`src/rtl/cache_refill_nway_pkg.sv`:
```
// Shared encodings for the N-way cache line refill engine: AXI burst/response codes and FSM states.
// Optional build macro used by the engine: CACHE_REFILL_CWF_EN (critical-word-first refill).
package cache_refill_nway_pkg;

  localparam logic [1:0] BURST_INCR = 2'b01;
  localparam logic [1:0] BURST_WRAP = 2'b10;
  localparam logic [1:0] RESP_OKAY  = 2'b00;

  typedef enum logic [1:0] {
    ST_IDLE = 2'd0,
    ST_AR   = 2'd1,
    ST_RD   = 2'd2,
    ST_WR   = 2'd3
  } refill_state_e;

  function automatic logic resp_is_okay(input logic [1:0] resp);
    return resp == RESP_OKAY;
  endfunction

endpackage

```
`src/rtl/cache_refill_linebuf.sv`:
```
// Line buffer for the refill engine: BEATS words of DATA_W bits, one slot written per cycle,
// all slots visible at once as a flat vector (word k at [k*DATA_W +: DATA_W]).
module cache_refill_linebuf
  import cache_refill_nway_pkg::*;
#(
  parameter int BEATS  = 4,
  parameter int DATA_W = 32,
  localparam int OFF_W = $clog2(BEATS)
) (
  input  logic                    clk,
  input  logic                    reset,
  input  logic                    wr_en_i,
  input  logic [OFF_W-1:0]        wr_slot_i,
  input  logic [DATA_W-1:0]       wr_data_i,
  output logic [BEATS*DATA_W-1:0] line_o
);

  logic [BEATS-1:0][DATA_W-1:0] mem_q;

  always_ff @(posedge clk or negedge reset) begin
    if (!reset) begin
      mem_q <= '0;
    end else if (wr_en_i) begin
      mem_q[wr_slot_i] <= wr_data_i;
    end
  end

  assign line_o = mem_q;

endmodule

```
`src/rtl/cache_refill_nway.sv`:
```
// Line refill engine for an N-way set-associative cache: one AXI4 read burst per miss, then a single-cycle
// way write. Define CACHE_REFILL_CWF_EN for critical-word-first (WRAP burst plus early word_valid/word_data).
module cache_refill_nway
  import cache_refill_nway_pkg::*;
#(
  parameter int WAYS    = 2,
  parameter int BEATS   = 4,
  parameter int DATA_W  = 32,
  parameter int INDEX_W = 6,
  parameter int TAG_W   = 22,
  parameter int ID_W    = 4,
  parameter int AXI_ID  = 0,
  localparam int WAY_W  = $clog2(WAYS),
  localparam int OFF_W  = $clog2(BEATS),
  localparam int BYTE_W = $clog2(DATA_W/8),
  localparam int ADDR_W = TAG_W + INDEX_W + OFF_W + BYTE_W
) (
  input  logic                    clk,
  input  logic                    reset,
  input  logic                    req_valid,
  output logic                    req_ready,
  input  logic [INDEX_W-1:0]      req_index,
  input  logic [TAG_W-1:0]        req_tag,
  input  logic [WAY_W-1:0]        req_way,
  input  logic [OFF_W-1:0]        req_offset,
  output logic [ADDR_W-1:0]       araddr,
  output logic [7:0]              arlen,
  output logic [2:0]              arsize,
  output logic [1:0]              arburst,
  output logic [ID_W-1:0]         arid,
  output logic                    arvalid,
  input  logic                    arready,
  input  logic [DATA_W-1:0]       rdata,
  input  logic [ID_W-1:0]         rid,
  input  logic [1:0]              rresp,
  input  logic                    rlast,
  input  logic                    rvalid,
  output logic                    rready,
  output logic                    rsp_valid,
  output logic                    rsp_err,
  output logic [BEATS*DATA_W-1:0] rsp_data,
  output logic [WAYS-1:0]         way_wen,
  output logic [INDEX_W-1:0]      wr_index,
  output logic [TAG_W-1:0]        wr_tag,
  output logic                    wr_valid
`ifdef CACHE_REFILL_CWF_EN
  ,
  output logic                    word_valid,
  output logic [DATA_W-1:0]       word_data
`endif
);

  localparam logic [ID_W-1:0]  ID_VAL   = ID_W'(AXI_ID);
  localparam logic [OFF_W-1:0] LAST_OFF = OFF_W'(BEATS - 1);

  refill_state_e       state_q;
  logic [INDEX_W-1:0]  index_q;
  logic [TAG_W-1:0]    tag_q;
  logic [WAY_W-1:0]    way_q;
  logic [OFF_W-1:0]    start_q;
  logic [OFF_W-1:0]    cnt_q;
  logic                over_q;
  logic                err_q;
  logic                arvalid_q;
  logic                rready_q;
  logic                rsp_valid_q;
  logic                rsp_err_q;
  logic [WAYS-1:0]     way_wen_q;
  logic                wr_valid_q;

  logic                beat_hit;
  logic                beat_store;
  logic                beat_err;
  logic                err_d;
  logic [OFF_W-1:0]    slot;
  logic [OFF_W-1:0]    start_d;

  // Only beats carrying our ID count; once the counter has wrapped, beats are errors and are not stored.
  assign beat_hit   = rvalid & rready_q & (rid == ID_VAL);
  assign beat_store = beat_hit & ~over_q;
  assign beat_err   = ~resp_is_okay(rresp) | over_q | (rlast & (cnt_q != LAST_OFF));
  assign err_d      = err_q | (beat_hit & beat_err);
  assign slot       = start_q + cnt_q;

`ifdef CACHE_REFILL_CWF_EN
  assign start_d = req_offset;
  assign arburst = BURST_WRAP;
`else
  logic unused_offset;
  assign unused_offset = ^req_offset;
  assign start_d = '0;
  assign arburst = BURST_INCR;
`endif

  always_ff @(posedge clk or negedge reset) begin
    if (!reset) begin
      state_q     <= ST_IDLE;
      index_q     <= '0;
      tag_q       <= '0;
      way_q       <= '0;
      start_q     <= '0;
      cnt_q       <= '0;
      over_q      <= 1'b0;
      err_q       <= 1'b0;
      arvalid_q   <= 1'b0;
      rready_q    <= 1'b0;
      rsp_valid_q <= 1'b0;
      rsp_err_q   <= 1'b0;
      way_wen_q   <= '0;
      wr_valid_q  <= 1'b0;
    end else begin
      rsp_valid_q <= 1'b0;
      way_wen_q   <= '0;
      wr_valid_q  <= 1'b0;
      case (state_q)
        ST_IDLE: begin
          if (req_valid) begin
            index_q   <= req_index;
            tag_q     <= req_tag;
            way_q     <= req_way;
            start_q   <= start_d;
            cnt_q     <= '0;
            over_q    <= 1'b0;
            err_q     <= 1'b0;
            rsp_err_q <= 1'b0;
            arvalid_q <= 1'b1;
            state_q   <= ST_AR;
          end
        end
        ST_AR: begin
          if (arready) begin
            arvalid_q <= 1'b0;
            rready_q  <= 1'b1;
            state_q   <= ST_RD;
          end
        end
        ST_RD: begin
          if (beat_hit) begin
            err_q <= err_d;
            cnt_q <= cnt_q + 1'b1;
            if (cnt_q == LAST_OFF) begin
              over_q <= 1'b1;
            end
            // A failed refill still strobes the way, but with valid=0 so the stale line is invalidated.
            if (rlast) begin
              rready_q    <= 1'b0;
              rsp_valid_q <= 1'b1;
              rsp_err_q   <= err_d;
              way_wen_q   <= WAYS'(1) << way_q;
              wr_valid_q  <= ~err_d;
              state_q     <= ST_WR;
            end
          end
        end
        ST_WR: begin
          state_q <= ST_IDLE;
        end
        default: begin
          state_q <= ST_IDLE;
        end
      endcase
    end
  end

`ifdef CACHE_REFILL_CWF_EN
  logic              word_valid_q;
  logic [DATA_W-1:0] word_data_q;

  // The critical word is the first counted beat; forward it to the core as soon as it arrives clean.
  always_ff @(posedge clk or negedge reset) begin
    if (!reset) begin
      word_valid_q <= 1'b0;
      word_data_q  <= '0;
    end else begin
      word_valid_q <= beat_store & (cnt_q == '0) & resp_is_okay(rresp);
      if (beat_store & (cnt_q == '0)) begin
        word_data_q <= rdata;
      end
    end
  end

  assign word_valid = word_valid_q;
  assign word_data  = word_data_q;
`endif

  cache_refill_linebuf #(
    .BEATS  (BEATS),
    .DATA_W (DATA_W)
  ) u_linebuf (
    .clk       (clk),
    .reset     (reset),
    .wr_en_i   (beat_store),
    .wr_slot_i (slot),
    .wr_data_i (rdata),
    .line_o    (rsp_data)
  );

  assign req_ready = (state_q == ST_IDLE);
  assign araddr    = {tag_q, index_q, start_q, {BYTE_W{1'b0}}};
  assign arlen     = 8'(BEATS - 1);
  assign arsize    = 3'(BYTE_W);
  assign arid      = ID_VAL;
  assign arvalid   = arvalid_q;
  assign rready    = rready_q;
  assign rsp_valid = rsp_valid_q;
  assign rsp_err   = rsp_err_q;
  assign way_wen   = way_wen_q;
  assign wr_index  = index_q;
  assign wr_tag    = tag_q;
  assign wr_valid  = wr_valid_q;

endmodule

```
`config.mk`:
```
export PLATFORM = asap7
export DESIGN_NAME = cache_refill_nway
export DESIGN_NICKNAME = d
export VERILOG_FILES = /design/src/rtl/cache_refill_nway_pkg.sv /design/src/rtl/cache_refill_linebuf.sv /design/src/rtl/cache_refill_nway.sv
export SDC_FILE = /design/constraint.sdc
export NUM_CORES = 1
export LEC_CHECK = 0
export BUFFER_PORTS_ARGS = -buffer_cell BUFx2_ASAP7_75t_R
export CORE_ASPECT_RATIO = 1.5
export CORE_MARGIN = 1
export CORE_UTILIZATION = 30
export CORNER = TC
export CTS_CLUSTER_DIAMETER = 50
export DETAILED_ROUTE_END_ITERATION = 8
export GPL_ROUTABILITY_DRIVEN = 0
export SLEW_MARGIN = 20
export SYNTH_ARGS = -nofsm -noshare
export SYNTH_HDL_FRONTEND = slang
export SYNTH_SLANG_ARGS = --single-unit
```
`constraint.sdc`:
```
# times in ps, capacitances in fF
create_clock -name clk -period 680 [get_ports clk]
set_clock_uncertainty 10 [all_clocks]
set_input_delay 136 -clock clk [delete_from_list [all_inputs] [get_ports clk]]
set_output_delay 136 -clock clk [all_outputs]
set_load 10 [all_outputs]
```
==> impl_metrics.ini <==
[status]
status = finished, final reports clean

[drt]
wl_per_cell_um = 2.12
wl_mm = 2.92
wl_m4_um = 362
drc = 0
vias = 8216
viasPerCell = 5.97
drt_first_pass_iters = 6
dr_wl_m3_mm = 1.38
drtIter0Drc = 159
ant_nets = 0
wl_m2_mm = 1.09

[worst_hold_path]
hold_path_class = register to register

[pwr]
static-leakage-power_nw = 114
power_mw = 1.29
p_seq_frac = 0.278
sw_frac_of_total = 0.480
comb_power_share = 0.467
power_frac_clock = 0.255
intPower_mw = 0.669
peakVddDrop_mv = 2.92
power_density_mw_per_mm2 = 8690
p_sw_mw = 0.617

[global_route]
grt_pass1_vias = 7740
grt_pass1_wl_mm = 4.39
grt.total_usage = 0.0760
overflow = 0
grt_max_degree = 88

[clock_network]
cts_tree = done
post-cts-setup-buffer-count = 0
cts-root-buf = BUFx8
htreeDepth = 4
hold_buffers = 0
ctsResizeCount = 0
clock_latency_ps = 81
cts_buffer_depth = 2
clock_sinks = 170
cts_made_buffers = 17
clk_pin_slew_ps = 14

[logic_synthesis]
ys_seq_area_frac = 0.563
synth_ff_type = DFFASRHQNx1
ys_seq_elements = 170
synthArstFlopShare = 1.00
yosysMostFrequentCell = INVx1
post_synth.cell_area_avg_sq_um = 0.142
ys_top_cells_by_area = DFFASRHQNx1 56%, AO21x1 7.2%, INVx1 6.6%
yosys-top-cells-count = 172 x INVx1, 170 x DFFASRHQNx1, 94 x AO21x1, 75 x BUFx2, 72 x NAND2x1
synthCells = 803
yosys_warnings = 1
yosysTopAreaCell = DFFASRHQNx1
synth_cell_types = 28
syn_area_sq_um = 114
yosysTopAreaCellShare = 0.563

[sta]
fin_tns_setup_ps = 0
setup_viol = 0
fmax_ghz = 2.46
holdWs_ps = 45.6
worstMarginPinSlew_ps = 227
grt_setup_unrepaired = false
drv_slew = 0
fin_crit_ps = 406
post-route-period-util = 0.597
final.setup.worst_slack_ps = 274
final_hold_viol_count = 0
relSlewSlack = 0.292

[floorplanning]
core_sq_um = 377
die_y_um = 25.9
die_w_um = 17.9
start_util = 0.303
rows = 88
ioPinCount = 288
die_area_sq_um = 465

[worst_setup_path]
crit_fanout = 64
cp.required_ps = 728
critical-path-max-stage-delay_ps = 78
crit_buf_inv = 2
slowest_stage = BUFx3
crit_chain = BUFx3, OR2x2, OR5x1, BUFx3, NAND2x1, OA21x2
critPathKind = register to register
endpoint_kind = register
cp_common_cell = BUFx3
cp-start-kind = register
critPathTopFamily = buffers and inverters
cp_data_arrival_time_ps = 454

[placement]
dp_hpwl_mm = 2.05
placed_area_sq_um = 140
dp_cells = 1344
io_buffer_count = 264
pre_cts_ws_ps = 207

[cells_and_area]
layout.nets = 1263
final_util = 0.392
area_growth_pct = 29.4
drive_gt1_frac = 0.343
fin_cells = 1377
stdcell_area_sq_um = 148
diodes = 0

[run]
cap_violations = 0
-- registers in the layout, indices dropped and copies added, names as in the netlist --
name	cells
wr_tag	22
rsp_valid	1
arvalid	1
state_q	2
u_linebuf.line_o	128
err_q	1
rsp_err	1
over_q	1
rready	1
cnt_q	2
wr_valid	1
way_wen	2
wr_index	6
way_q	1
-- cell families (layout without fill, tap and decap cells) --
logic type	after synthesis	in the layout	synth area share
buffers and inverters	267	476	0.135
and+or+nand+nor	188	188	0.153
AOI/OAI and AO/OA	176	176	0.148
DFF	170	170	0.563
other	2	191	0.000765
-- metal layers --
layer,global-route usage,up-vias,share of wire
M7,0,-,0
M3,0.148,534,0.47
M4,0.0417,108,0.12
M6,0,0,0
M5,0.0222,0,0.033
M1,-,3033,-
M2,0.163,4541,0.37
-- path summary, 6_finish.rpt --
check                      startpoint  slack (ps)                     to  depth (start not counted)
min reg2reg                     way_q          46             way_wen[0]                          1
max in group asynchronous       reset         409   u_linebuf.line_o[20]                          3
max                          cnt_q[0]         274  u_linebuf.line_o[100]                          6
min                             way_q          46             way_wen[0]                          1
min in group asynchronous       reset          50   u_linebuf.line_o[68]                          1
max reg2reg                  cnt_q[0]         274  u_linebuf.line_o[100]                          6
-- power by group through the flow --
| stage | registers (mW) | logic [mW] | clock network [mW] |
|---|---|---|---|
| after global routing | 0.361 | 0.620 | 0.344 |
| after detailed placement | 0.362 | 0.603 | 0 |
| final | 0.358 | 0.601 | 0.328 |
| after global placement | 0.362 | 0.602 | 0 |
| after floorplan | 0.353 | 0.509 | 0 |
| after CTS | 0.358 | 0.605 | 0.333 |
-- placed cells by master, fill, tap and decap left out, types with 2 or more instances in the layout --
cell type,synthesis,layout
BUFx2,75,263
TIEHIx1,1,174
INVx1,172,172
DFFASRHQNx1,170,170
AO21x1,94,94
NAND2x1,72,72
OA21x2,69,69
AND3x1,36,36
AND4x1,31,31
AND2x2,30,30
TIELOx1,1,17
BUFx16f,0,16
BUFx3,8,6
OR2x2,4,4
OR5x1,4,4
OAI21x1,4,4
OR3x1,3,3
NOR2x1,3,3
AOI21x1,3,3
BUFx10,0,3
INVx4,0,3
INVx5,0,3
OR2x6,2,2
AO32x1,2,2
INVx3,0,2
INVx6,0,2
CKINVDCx5p33,0,2
-- area by class of cell --
type                    instances  area, sq um
flip-flops and latches        170         64.4
multi-input cells             364         34.4
inverters                     172         7.52
repair buffers                272         20.5
fillers                      1873          229
clock inverters                13         1.94
well taps                     176         5.13
tie cells                     191         8.35
clock buffers                  19         5.72
Power figures use the tool's default switching activity.
